`src/rtl/prt_vtb_cke_gen_if.sv`:
```
// Control/status bundle of the clock-enable generator.
// The slave modport is the generator side; the master modport is the controller side.
interface prt_vtb_cke_gen_if;
  logic        CTL_START_IN;
  logic        CTL_STOP_IN;
  logic [31:0] CTL_FREQ_IN;
  logic [31:0] CTL_CNT_IN;
  logic        CKE_OUT;
  logic        STA_BUSY_OUT;
  logic        STA_DONE_OUT;
  logic        STA_ERR_OUT;
  logic [31:0] STA_PULSES_OUT;

  modport slave (
    input  CTL_START_IN, CTL_STOP_IN, CTL_FREQ_IN, CTL_CNT_IN,
    output CKE_OUT, STA_BUSY_OUT, STA_DONE_OUT, STA_ERR_OUT, STA_PULSES_OUT
  );

  modport master (
    output CTL_START_IN, CTL_STOP_IN, CTL_FREQ_IN, CTL_CNT_IN,
    input  CKE_OUT, STA_BUSY_OUT, STA_DONE_OUT, STA_ERR_OUT, STA_PULSES_OUT
  );
endinterface

```
`src/rtl/prt_vtb_cke_gen.sv`:
```
// Paced clock-enable generator: an NCO accumulator with modulus P_SYS_FREQ emits
// exactly FREQ pulses per P_SYS_FREQ cycles, optionally stopping after CNT pulses.
//
// state   | meaning
// SM_IDLE | waiting for an accepted start; acc held, CKE_OUT low
// SM_RUN  | accumulating freq each cycle, emitting CKE_OUT on wrap
module prt_vtb_cke_gen #(
  parameter logic [31:0] P_SYS_FREQ = 32'd125000000
) (
  input logic              SYS_CLK_IN,
  input logic              SYS_RST_IN,
  prt_vtb_cke_gen_if.slave bus
);

  localparam logic [0:0] SM_IDLE = 1'b0;
  localparam logic [0:0] SM_RUN  = 1'b1;

  logic [0:0]  state_q, state_d;
  logic [31:0] acc_q, acc_d;
  logic [31:0] freq_q, freq_d;
  logic [31:0] cnt_q, cnt_d;
  logic [31:0] pulses_q, pulses_d;
  logic        cke_q, cke_d;
  logic        done_q, done_d;
  logic        err_q, err_d;

  logic [32:0] sum;
  logic        wrap;
  logic [31:0] pulses_inc;
  logic        start_ok;

  assign sum        = {1'b0, acc_q} + {1'b0, freq_q};
  assign wrap       = (sum >= {1'b0, P_SYS_FREQ});
  assign pulses_inc = pulses_q + 32'd1;
  assign start_ok   = bus.CTL_START_IN && !bus.CTL_STOP_IN;

  always_comb begin
    state_d  = state_q;
    acc_d    = acc_q;
    freq_d   = freq_q;
    cnt_d    = cnt_q;
    pulses_d = pulses_q;
    err_d    = err_q;
    cke_d    = 1'b0;
    done_d   = 1'b0;
    case (state_q)
      SM_IDLE: begin
        if (start_ok) begin
          state_d  = SM_RUN;
          // Over-range requests are clamped to full rate and flagged.
          freq_d   = (bus.CTL_FREQ_IN > P_SYS_FREQ) ? P_SYS_FREQ : bus.CTL_FREQ_IN;
          cnt_d    = bus.CTL_CNT_IN;
          err_d    = (bus.CTL_FREQ_IN > P_SYS_FREQ);
          acc_d    = 32'd0;
          pulses_d = 32'd0;
        end
      end
      SM_RUN: begin
        if (bus.CTL_STOP_IN) begin
          state_d = SM_IDLE;
        end else begin
          // acc < P and freq <= P, so a single subtraction keeps acc in range.
          acc_d = wrap ? (sum[31:0] - P_SYS_FREQ) : sum[31:0];
          cke_d = wrap;
          if (wrap) begin
            pulses_d = pulses_inc;
            if ((cnt_q != 32'd0) && (pulses_inc == cnt_q)) begin
              state_d = SM_IDLE;
              done_d  = 1'b1;
            end
          end
        end
      end
      default: state_d = SM_IDLE;
    endcase
  end

  always_ff @(posedge SYS_CLK_IN or negedge SYS_RST_IN) begin
    if (!SYS_RST_IN) begin
      state_q  <= SM_IDLE;
      acc_q    <= 32'd0;
      freq_q   <= 32'd0;
      cnt_q    <= 32'd0;
      pulses_q <= 32'd0;
      cke_q    <= 1'b0;
      done_q   <= 1'b0;
      err_q    <= 1'b0;
    end else begin
      state_q  <= state_d;
      acc_q    <= acc_d;
      freq_q   <= freq_d;
      cnt_q    <= cnt_d;
      pulses_q <= pulses_d;
      cke_q    <= cke_d;
      done_q   <= done_d;
      err_q    <= err_d;
    end
  end

  assign bus.CKE_OUT        = cke_q;
  assign bus.STA_BUSY_OUT   = (state_q == SM_RUN);
  assign bus.STA_DONE_OUT   = done_q;
  assign bus.STA_ERR_OUT    = err_q;
  assign bus.STA_PULSES_OUT = pulses_q;

endmodule

```
`src/flat_wrapper.sv`:
```
// flat-port wrapper written by rule: the top's interface ports become plain ports
module prt_vtb_cke_gen_flat 
#(
  parameter logic [31:0] P_SYS_FREQ = 32'd125000000
)
  (SYS_CLK_IN, SYS_RST_IN, bus_CTL_START_IN, bus_CTL_STOP_IN, bus_CTL_FREQ_IN, bus_CTL_CNT_IN, bus_CKE_OUT, bus_STA_BUSY_OUT, bus_STA_DONE_OUT, bus_STA_ERR_OUT, bus_STA_PULSES_OUT);
  prt_vtb_cke_gen_if bus_i ();
  input logic SYS_CLK_IN;
  input logic SYS_RST_IN;
  input wire logic [$bits(bus_i.CTL_START_IN)-1:0] bus_CTL_START_IN;
  input wire logic [$bits(bus_i.CTL_STOP_IN)-1:0] bus_CTL_STOP_IN;
  input wire logic [$bits(bus_i.CTL_FREQ_IN)-1:0] bus_CTL_FREQ_IN;
  input wire logic [$bits(bus_i.CTL_CNT_IN)-1:0] bus_CTL_CNT_IN;
  output wire logic [$bits(bus_i.CKE_OUT)-1:0] bus_CKE_OUT;
  output wire logic [$bits(bus_i.STA_BUSY_OUT)-1:0] bus_STA_BUSY_OUT;
  output wire logic [$bits(bus_i.STA_DONE_OUT)-1:0] bus_STA_DONE_OUT;
  output wire logic [$bits(bus_i.STA_ERR_OUT)-1:0] bus_STA_ERR_OUT;
  output wire logic [$bits(bus_i.STA_PULSES_OUT)-1:0] bus_STA_PULSES_OUT;
  assign bus_i.CTL_START_IN = bus_CTL_START_IN;
  assign bus_i.CTL_STOP_IN = bus_CTL_STOP_IN;
  assign bus_i.CTL_FREQ_IN = bus_CTL_FREQ_IN;
  assign bus_i.CTL_CNT_IN = bus_CTL_CNT_IN;
  assign bus_CKE_OUT = bus_i.CKE_OUT;
  assign bus_STA_BUSY_OUT = bus_i.STA_BUSY_OUT;
  assign bus_STA_DONE_OUT = bus_i.STA_DONE_OUT;
  assign bus_STA_ERR_OUT = bus_i.STA_ERR_OUT;
  assign bus_STA_PULSES_OUT = bus_i.STA_PULSES_OUT;
  prt_vtb_cke_gen #(.P_SYS_FREQ(P_SYS_FREQ)) u_core (.SYS_CLK_IN(SYS_CLK_IN), .SYS_RST_IN(SYS_RST_IN), .bus(bus_i));
endmodule
```
`config.mk`:
```
export PLATFORM = ihp-sg13g2
export DESIGN_NAME = prt_vtb_cke_gen_flat
export DESIGN_NICKNAME = d
export VERILOG_FILES = /design/src/rtl/prt_vtb_cke_gen_if.sv /design/src/rtl/prt_vtb_cke_gen.sv /design/src/flat_wrapper.sv
export SDC_FILE = /design/constraint.sdc
export NUM_CORES = 1
export LEC_CHECK = 0
export BUFFER_PORTS_ARGS = -buffer_cell sg13g2_buf_1
export CORE_MARGIN = 20
export CORE_UTILIZATION = 60
export DETAILED_ROUTE_END_ITERATION = 6
export GPL_ROUTABILITY_DRIVEN = 0
export PLACE_DENSITY = 0.89
export SLEW_MARGIN = 0
export SYNTH_ARGS = -nofsm -noshare
export SYNTH_HDL_FRONTEND = slang
export SYNTH_SLANG_ARGS = --single-unit
```
`constraint.sdc`:
```
create_clock -name SYS_CLK_IN -period 3.7 [get_ports SYS_CLK_IN]
set_input_delay 0.37 -clock SYS_CLK_IN [delete_from_list [all_inputs] [get_ports SYS_CLK_IN]]
set_output_delay 0.37 -clock SYS_CLK_IN [all_outputs]
set_load 0.05 [all_outputs]
```
==> impl_metrics.json, run 1 <==
{
  "io_buffers": 103,
  "drt_iter0_drc": 710,
  "clock_sinks": 127,
  "worstMarginPinSlew_ns": 0.627,
  "io_pins": 104,
  "critPathMaxFanout": 8,
  "start_util_pct": 61.6,
  "cts_buffer_depth": 3,
  "rows": 43,
  "start_kind": "flop",
  "vias": 8842,
  "min_period_ns": 3.34,
  "drv_cap": 0,
  "clockRootBuffer": "buf_8",
  "yosysMostFrequentCell": "o21ai_1",
  "finalNetCount": 1344,
  "stdcell_count": 1275,
  "yosysWarnings": 1,
  "wl_metal3_um": 14600,
  "regArea_um2": 6220,
  "power_density_nw_per_um2": 321,
  "regToRegSetupSlack_ns": 0.36,
  "dieArea_um2": 42500,
  "fin_area_um2": 18300,
  "antenna_cells": 0,
  "finalHoldViolations": 0,
  "hp-class": "in2reg",
  "wl_metal4_um": 2690,
  "syn_nets": 1224,
  "timing.setup.tns_ns": 0,
  "ir_drop_mv": 8.31,
  "cts_buffers": 49,
  "fill_cells": 1240,
  "post-dp-hpwl_um": 26200,
  "finalCritPeriodShare_pct": 90.2,
  "drc": 0,
  "area_growth_pct": 10.5,
  "grt_pass1_wl_um": 54500,
  "grt_pass1_vias": 8279,
  "final_layout_size_suffix_gt1_share_pct": 5.02,
  "multi_input_area_um2": 8900,
  "clock-skew-final_ns": 0.0216,
  "grt_max_degree": 17,
  "synth_common_cells": "o21ai_1, dfrbpq_1, nand2_1",
  "clock.fmax_ghz": 0.300,
  "slew_viol_final": 0,
  "wl_um": 35200,
  "p_leak_nw": 667,
  "rsz0062_at_grt": "false",
  "utilization_pct": 68.0,
  "yosysSeqAreaShare_pct": 37.5,
  "ys_ff_latch": 127,
  "dpl_cell_area_um2": 16800,
  "wl_metal2_um": 17900,
  "violations": "fanout limit",
  "holdBufCountCts": 0,
  "hold_ws_ns": 0.168,
  "ant_nets": 0,
  "dp.cells": 1221,
  "htree_levels": 5,
  "core_area_um2": 26900,
  "synthFlopType": "dfrbpq_1",
  "crit_path_end_kind": "flop",
  "yosysTopAreaCell": "dfrbpq_1",
  "netlist-cell-type-count": 37,
  "die_h_um": 206,
  "drv_fanout": 1,
  "viasPerCell": 6.93,
  "dr.pass1.iters": 5,
  "cts.clk_slew.worst_paths_ns": 0.02,
  "tritoncts": "built",
  "antenna_found_initial": 0,
  "synth_cells": 1156,
  "tap_cells": 0,
  "grtUsageTotal_pct": 10.9,
  "worst-setup-path-type": "reg2reg",
  "fp.dieW_um": 206,
  "setup_viol": 0,
  "synth_area_per_cell_um2": 14.3,
  "slew_headroom_pct": 75.0,
  "synth_area_leaders": "dfrbpq_1, o21ai_1, xnor2_1, nand2_1, mux2_1",
  "avgRoutedWirePerCell_um": 27.6,
  "status": "complete, but fails checks",
  "netlist.area_leader.share_pct": 37.5,
  "clk_latency_ns": 0.38,
  "arrival_ns": 3.58,
  "syn-cell-area_um2": 16600,
  "grt.overflow.total": 0,
  "cp_data_required_time_ns": 3.95
}
flip-flops by register name, indices dropped and copies added (netlist names):
signal                     cells
u_core.bus.STA_PULSES_OUT     32
u_core.acc_q                  32
u_core.bus.CKE_OUT             1
u_core.freq_q                 27
u_core.bus.STA_BUSY_OUT        1
u_core.bus.STA_ERR_OUT         1
u_core.bus.STA_DONE_OUT        1
u_core.cnt_q                  32
per-stage QoR:
stage                     worst slack, ns  total power [mW]
after floorplan                     0.818              3.70
after global placement              0.577              3.95
after detailed placement            0.429              4.01
after CTS                           0.376              5.83
after global routing                0.133              6.11
final                               0.364              5.88
path summary, 6_finish.rpt:
path / startpoint / endpoint / depth (start not counted)
min reg2reg: u_core.bus.STA_ERR_OUT / u_core.bus.STA_ERR_OUT / 2
max in group asynchronous: SYS_RST_IN / u_core.acc_q[31] / 5
min in group asynchronous: SYS_RST_IN / u_core.cnt_q[1] / 1
max reg2reg: u_core.acc_q[5] / u_core.bus.STA_PULSES_OUT[12] / 17
min: bus_CTL_CNT_IN[27] / u_core.cnt_q[27] / 3
max: u_core.acc_q[5] / u_core.bus.STA_PULSES_OUT[12] / 17
per-layer routing:
metal	track usage (%)	part of all wire (%)
Metal3	15.9	41
Metal2	28.6	51
Metal4	0.624	7.6
Metal5	0	0.13
power by group:
part,switching (mW),internal [mW]
sequential,0.161,2.09
combinational,1.07,0.749
clock,0.523,1.28
total,1.76,4.12
worst max-delay path, stage by stage (launching register included):
cell and delay [ns]:
dfrbpq_1 0.20, buf_1 0.13, a21o_1 0.14, a221oi_1 0.24, o21ai_1 0.14, a221oi_1 0.30
nor3_1 0.12, xnor2_1 0.14, nand2_1 0.11, a221oi_1 0.31, o21ai_1 0.18, a221oi_1 0.22
o21ai_1 0.18, buf_1 0.11, buf_1 0.14, buf_1 0.20, nor4_1 0.22, or2_1 0.13
final cells by class:
type	count	share of cell area, %
clock buffer	49	8.21
sequential	127	34.0
timing repair buffer	178	7.07
inverter	71	2.12
multi-input combinational	849	48.6
clock inverter	1	0.0297
cells by family (layout without fill, tap and decap cells):
| group | count (synthesis) | after routing | share of synthesized area [%] |
|---|---|---|---|
| AO/OA/AOI/OAI | 293 | 293 | 18.3 |
| XOR/XNOR | 95 | 95 | 8.32 |
| buffers and inverters | 180 | 299 | 8.80 |
| flip-flops | 127 | 127 | 37.5 |
| multiplexers | 39 | 39 | 4.27 |
| AND/OR/NAND/NOR | 422 | 422 | 22.8 |
what timing repair did:
action                                  CTS  global route
endpoints found under the setup margin    0             4
resized for setup                         0             0
setup buffers                             0             4
cell usage in the layout, fill, tap and decap left out, types with 8 or more instances in the layout:
cell type / instances
and2_1: 31
buf_1: 176
and3_1: 11
nand2b_1: 9
nand4_1: 14
dfrbpq_1: 127
a221oi_1: 22
a21o_1: 45
nand3_1: 27
nor2b_1: 12
a21oi_1: 47
mux2_1: 39
nor3_1: 54
or2_1: 17
nand3b_1: 8
a22oi_1: 48
inv_1: 71
buf_16: 16
nand2_1: 102
xnor2_1: 63
nor4_1: 25
nor2_1: 83
o21ai_1: 130
xor2_1: 32
buf_8: 33
(Power assumes the default switching activity.)
==> run 2: changes to the inputs <==
--- a/config.mk
+++ b/config.mk
@@ -6,11 +6,13 @@
 export NUM_CORES = 1
 export LEC_CHECK = 0
 export BUFFER_PORTS_ARGS = -buffer_cell sg13g2_buf_1
+export CORE_ASPECT_RATIO = 1.2
 export CORE_MARGIN = 20
-export CORE_UTILIZATION = 60
+export CORE_UTILIZATION = 61
+export CTS_BUF_LIST = sg13g2_buf_8
 export DETAILED_ROUTE_END_ITERATION = 6
 export GPL_ROUTABILITY_DRIVEN = 0
-export PLACE_DENSITY = 0.89
+export PLACE_DENSITY = 0.91
 export SLEW_MARGIN = 0
 export SYNTH_ARGS = -nofsm -noshare
 export SYNTH_HDL_FRONTEND = slang
==> impl_metrics.json, run 2 (synthesis results as in run 1) <==
{
  "status": "complete, but fails checks",
  "violations": "fanout limit",
  "clockRootBuffer": "buf_8",
  "ant_nets": 0,
  "grtUsageTotal_pct": 10.9,
  "antenna_cells": 0,
  "critPathTopFamily": "compound AO/OA/AOI/OAI gates",
  "seq_power_share_pct": 41.2,
  "fp.dieW_um": 191,
  "worstMarginPinSlew_ns": 0.552,
  "hold_depth": 3,
  "die_h_um": 221,
  "dp.cells": 1222,
  "min_period_ns": 3.32,
  "clk_latency_ns": 0.30,
  "r2r_cells": 18,
  "setup_viol": 0,
  "clock.fmax_ghz": 0.301,
  "clock-skew-final_ns": 0.0141,
  "rows": 47,
  "crit_start": "u_core.acc_q[5]",
  "crit_path_max_incr_delay_ns": 0.33,
  "core_area_um2": 26700,
  "p_int_mw": 3.80,
  "dpl_cell_area_um2": 16800,
  "hp-class": "in2reg",
  "holdPathEnd": "u_core.cnt_q[27]",
  "cp_data_required_time_ns": 3.87,
  "post-dp-hpwl_um": 26500,
  "finalHoldViolations": 0,
  "path_cells": "buf_1 > a21o_1 > a221oi_1 > o21ai_1 > a221oi_1 > nor3_1 > xnor2_1 > nand2_1 > a221oi_1 > o21ai_1 > a221oi_1 > o21ai_1 > buf_1 > inv_2 > buf_1 > buf_1 > nand3_1 > o21ai_1",
  "arrival_ns": 3.50,
  "antenna_found_initial": 0,
  "fin_area_um2": 17900,
  "layout_commonest_cell": "buf_1",
  "grt_max_degree": 17,
  "ir_drop_mv": 11.6,
  "clockPowerShare_pct": 26.1,
  "crit_path_end_kind": "flop",
  "p_leak_nw": 656,
  "slew_headroom_pct": 78.0,
  "vias": 8684,
  "pwr-share-comb_pct": 32.7,
  "critPathMaxFanout": 8,
  "cts.clk_slew.worst_paths_ns": 0.02,
  "area_growth_pct": 8.21,
  "stdcell_count": 1272,
  "final_layout_size_suffix_gt1_share_pct": 4.87,
  "path_buf_inv": 5,
  "start_kind": "flop",
  "swShare_pct": 30.6,
  "hp-start": "bus_CTL_CNT_IN[27]",
  "r2r_end": "u_core.bus.STA_PULSES_OUT[26]",
  "finalNetCount": 1341,
  "clock_sinks": 127,
  "final_cell_mix": "buf_1, o21ai_1, dfrbpq_1, nand2_1, nor2_1",
  "cts_buffers": 49,
  "io_buffers": 103,
  "power_density_nw_per_um2": 305,
  "dr.pass1.iters": 5,
  "tap_cells": 0,
  "tritoncts": "built",
  "grt_pass1_vias": 8305,
  "critPathSlowestCell": "a221oi_1",
  "viasPerCell": 6.83,
  "cts_setup_buffers": 0,
  "slew_viol_final": 0,
  "dieArea_um2": 42000,
  "grt.overflow.total": 0,
  "avgRoutedWirePerCell_um": 26.8,
  "worst-setup-path-type": "reg2reg",
  "drc": 0,
  "wl_um": 34100,
  "finalCritPeriodShare_pct": 89.9,
  "cts_buffer_depth": 3,
  "cts-resized-gates": 0,
  "utilization_pct": 67.2,
  "r2r-start": "u_core.acc_q[5]",
  "timing.setup.tns_ns": 0,
  "io_pins": 104,
  "grt_pass1_wl_um": 54200,
  "holdBufCountCts": 0,
  "drv_cap": 0,
  "hold_ws_ns": 0.244,
  "start_util_pct": 62.1,
  "rsz0062_at_grt": "false",
  "htree_levels": 5,
  "drv_fanout": 1,
  "drt_iter0_drc": 650,
  "regToRegSetupSlack_ns": 0.38,
  "p_switching_mw": 1.67
}
## run 2: cell count changes in the layout (fill, tap and decap cells not counted), sizes merged
cell / change
buf: -3
## run 2: stage by stage
stage	setup WS, ns	power, mW
after global routing	0.0973	5.75
after global placement	0.570	3.95
after floorplan	0.818	3.70
after detailed placement	0.533	4.01
after CTS	0.446	5.45
final	0.375	5.48
## run 2: worst max-delay path by stage
| stage | depth (start not counted) | end |
|---|---|---|
| after floorplan | 21 | u_core.bus.STA_DONE_OUT |
| after global placement | 14 | u_core.bus.STA_DONE_OUT |
| after detailed placement | 18 | u_core.bus.STA_PULSES_OUT[26] |
| after CTS | 18 | u_core.bus.STA_PULSES_OUT[26] |
| after global routing | 18 | u_core.bus.STA_PULSES_OUT[26] |
| final | 18 | u_core.bus.STA_PULSES_OUT[26] |
## run 2: layer usage
layer,vias up,wire (µm),global-route usage [%]
Metal5,-,33,0
Metal3,406,13800,15.4
Metal1,4324,-,-
Metal2,3952,18100,29.6
Metal4,2,2270,0.471
## run 2: worst register-to-register path, stage by stage (launching register included)
cell and delay [ns]:
dfrbpq_1 0.20, buf_1 0.13, a21o_1 0.14, a221oi_1 0.22, o21ai_1 0.12, a221oi_1 0.33
nor3_1 0.16, xnor2_1 0.17, nand2_1 0.10, a221oi_1 0.30, o21ai_1 0.17, a221oi_1 0.21
o21ai_1 0.13, buf_1 0.17, inv_2 0.10, buf_1 0.15, buf_1 0.18, nand3_1 0.12
o21ai_1 0.10
## run 2: final cells by class
class                      count  area [µm²]
fill                        1287        8750
sequential                   127        6220
clock buffer                  49        1160
clock inverter                 1        5.44
multi-input combinational    849        8900
timing repair buffer         175        1270
inverter                      71         388
## run 2: power groups by stage
stage	Sequential, mW	Clock [mW]	Combinational (mW)
floorplan	2.18	0	1.52
global placement	2.26	0	1.70
detailed placement	2.26	0	1.74
CTS	2.25	1.44	1.76
global route	2.28	1.51	1.97
finish	2.26	1.43	1.79
==> run 3: changes to the inputs <==
--- a/config.mk
+++ b/config.mk
@@ -5,10 +5,11 @@
 export SDC_FILE = /design/constraint.sdc
 export NUM_CORES = 1
 export LEC_CHECK = 0
+export ABC_AREA = 1
 export BUFFER_PORTS_ARGS = -buffer_cell sg13g2_buf_1
 export CORE_ASPECT_RATIO = 1.2
 export CORE_MARGIN = 20
-export CORE_UTILIZATION = 61
+export CORE_UTILIZATION = 60
 export CTS_BUF_LIST = sg13g2_buf_8
 export DETAILED_ROUTE_END_ITERATION = 6
 export GPL_ROUTABILITY_DRIVEN = 0
==> constraint.sdc (replaced) <==
create_clock -name SYS_CLK_IN -period 3.1 [get_ports SYS_CLK_IN]
set_input_delay 0.31 -clock SYS_CLK_IN [delete_from_list [all_inputs] [get_ports SYS_CLK_IN]]
set_output_delay 0.31 -clock SYS_CLK_IN [all_outputs]
set_load 0.05 [all_outputs]
==> impl_metrics.json, run 3 <==
{
  "clockPowerShare_pct": 26.7,
  "clockRootBuffer": "buf_8",
  "synthFlopType": "dfrbpq_1",
  "r2r-start": "u_core.bus.STA_PULSES_OUT[0]",
  "antenna_found_initial": 0,
  "fp.dieW_um": 181,
  "yosysSeqAreaShare_pct": 43.6,
  "cpMostUsedCell": "nand2_2",
  "cts_buffers": 49,
  "total_power_mw": 6.46,
  "r2r_cells": 27,
  "status": "complete, but fails checks",
  "clock-skew-final_ns": 0.0128,
  "drv_fanout": 1,
  "io_buffers": 103,
  "timing.setup.tns_ns": -0.0197,
  "yosysTopAreaCell": "dfrbpq_1",
  "layout_commonest_cell": "buf_1",
  "crit_path_max_incr_delay_ns": 0.18,
  "io_pins": 104,
  "avgRoutedWirePerCell_um": 25.0,
  "start_kind": "flop",
  "ir_drop_mv": 8.48,
  "syn_nets": 1090,
  "start_util_pct": 62.6,
  "post-dp-hpwl_um": 21400,
  "synth_common_cells": "nand2_1, dfrbpq_1, inv_1",
  "synth_cells": 1022,
  "slew_viol_final": 0,
  "hp-class": "in2reg",
  "wl_metal3_um": 12800,
  "wl_metal2_um": 16600,
  "arrival_ns": 3.30,
  "dr.pass1.iters": 5,
  "area_growth_pct": 21.6,
  "yosysWarnings": 1,
  "final_layout_size_suffix_gt1_share_pct": 12.6,
  "final_cell_mix": "buf_1, nand2_1, inv_1, dfrbpq_1, nand3_1",
  "r2r_end": "u_core.bus.STA_DONE_OUT",
  "ys_ff_latch": 127,
  "grt.overflow.total": 0,
  "stdcell_count": 1290,
  "drv_cap": 0,
  "critPathMaxFanout": 3,
  "finalNetCount": 1357,
  "finalCritPeriodShare_pct": 101,
  "p_leak_nw": 479,
  "synth_area_leaders": "dfrbpq_1, nand2_1, nand3_1, xnor2_1, inv_1",
  "die_h_um": 209,
  "wl_um": 32200,
  "grt_pass1_wl_um": 45200,
  "htree_levels": 5,
  "setup_viol": 1,
  "syn-cell-area_um2": 14300,
  "holdPathEnd": "u_core.freq_q[12]",
  "dieArea_um2": 37800,
  "worst-setup-path-type": "reg2reg",
  "rsz0062_at_grt": "true",
  "crit_path_end_kind": "flop",
  "pwr-share-comb_pct": 32.5,
  "pre_cts_ws_ns": -0.0990,
  "viasPerCell": 6.18,
  "p_int_mw": 4.60,
  "yosysMostFrequentCell": "nand2_1",
  "grtUsageTotal_pct": 10.0,
  "clock_sinks": 127,
  "grt_max_degree": 17,
  "p_switching_mw": 1.86,
  "hold_depth": 3,
  "regToRegSetupSlack_ns": -0.02,
  "hp-start": "bus_CTL_FREQ_IN[12]",
  "cts_buffer_depth": 3,
  "clock.fmax_ghz": 0.321,
  "worstMarginPinSlew_ns": 0.341,
  "power_density_nw_per_um2": 372,
  "swShare_pct": 28.8,
  "tritoncts": "built",
  "cp_data_required_time_ns": 3.28,
  "slew_headroom_pct": 86.4,
  "vias": 7977,
  "cts.clk_slew.worst_paths_ns": 0.03,
  "clk_latency_ns": 0.31,
  "wl_metal4_um": 2870,
  "violations": "fanout limit, setup timing",
  "hold_ws_ns": 0.191,
  "rows": 43,
  "grt_pass1_vias": 7083,
  "critPathSlowestCell": "dfrbpq_2",
  "synth_area_per_cell_um2": 14.0,
  "dp.cells": 1175,
  "ant_nets": 0,
  "antenna_cells": 0,
  "drt_iter0_drc": 538,
  "worst_slack_ns": -0.0197,
  "min_period_ns": 3.12,
  "drc": 0,
  "netlist-cell-type-count": 30,
  "finalHoldViolations": 0,
  "netlist.area_leader.share_pct": 43.6,
  "seq_power_share_pct": 40.8,
  "tap_cells": 0,
  "core_area_um2": 22800
}
## run 3: logic make-up (layout without fill, tap and decap cells)
family                    Yosys count  after routing  share of synthesized area, %
muxes                              23             23                          2.92
buffers and inverters             155            423                          7.36
and+or+nand+nor                   543            543                          32.0
AOI/OAI and AO/OA                 101            101                          6.68
xor gates and xnor gates           73             73                          7.43
DFF                               127            127                          43.6
## run 3: repair_timing
action / in CTS / in global routing
hold buffers: 0 / 0
pin swaps: 6 / 30
endpoints found under the hold margin: 0 / 0
setup buffers: 8 / 55
resized for setup: 7 / 67
setup endpoints to repair: 51 / 61
## run 3: worst max-delay path by stage
stage / from / endpoint / slack [ns] / depth (start not counted)
after floorplan: u_core.bus.STA_PULSES_OUT[0] / u_core.bus.STA_DONE_OUT / 0.005 / 28
after global placement: u_core.freq_q[0] / u_core.bus.STA_PULSES_OUT[30] / 0.09 / 35
after detailed placement: u_core.freq_q[0] / u_core.acc_q[18] / -0.1 / 37
after CTS: u_core.bus.STA_PULSES_OUT[3] / u_core.bus.STA_DONE_OUT / 0.002 / 27
after global routing: u_core.freq_q[0] / u_core.bus.STA_PULSES_OUT[3] / -0.28 / 37
final: u_core.bus.STA_PULSES_OUT[0] / u_core.bus.STA_DONE_OUT / -0.02 / 27
## run 3: power by group through the flow
stage	clock, mW	sequential [mW]	combinational, mW
4_1_cts	1.72	2.63	1.68
3_3_place_gp	0	2.63	1.57
6_report	1.72	2.64	2.10
3_5_place_dp	0	2.64	1.63
2_1_floorplan	0	2.64	1.31
5_1_grt	1.81	2.66	2.29
## run 3: routing by layer
metal	track usage, %	share of wire, %
Metal5	0	0.0062
Metal4	0.364	8.9
Metal3	14.4	40
Metal2	26.8	51
## run 3: final cells by class
type	instances	area (µm²)
multi-input combinational	740	7170
timing repair buffer	251	2110
fill	896	5430
clock buffer	49	1160
clock inverter	3	16.3
sequential	127	6240
inverter	120	657
## run 3: per-stage QoR
step | util, % | area (µm²)
6_report | 76.2 | 17300
5_1_grt | 76.2 | 17300
4_1_cts | 72.8 | 16600
3_5_place_dp | 67.2 | 15300
3_3_place_gp | 67.2 | 15300
2_1_floorplan | - | 14300
## run 3: worst max-delay path: cells and delay by family, from the launching register on
kind                   cells  cell delay (ns)
XOR/XNOR                   1             0.18
buffers and inverters      1             0.06
flip-flops                 1             0.18
AND/OR/NAND/NOR           25             2.56
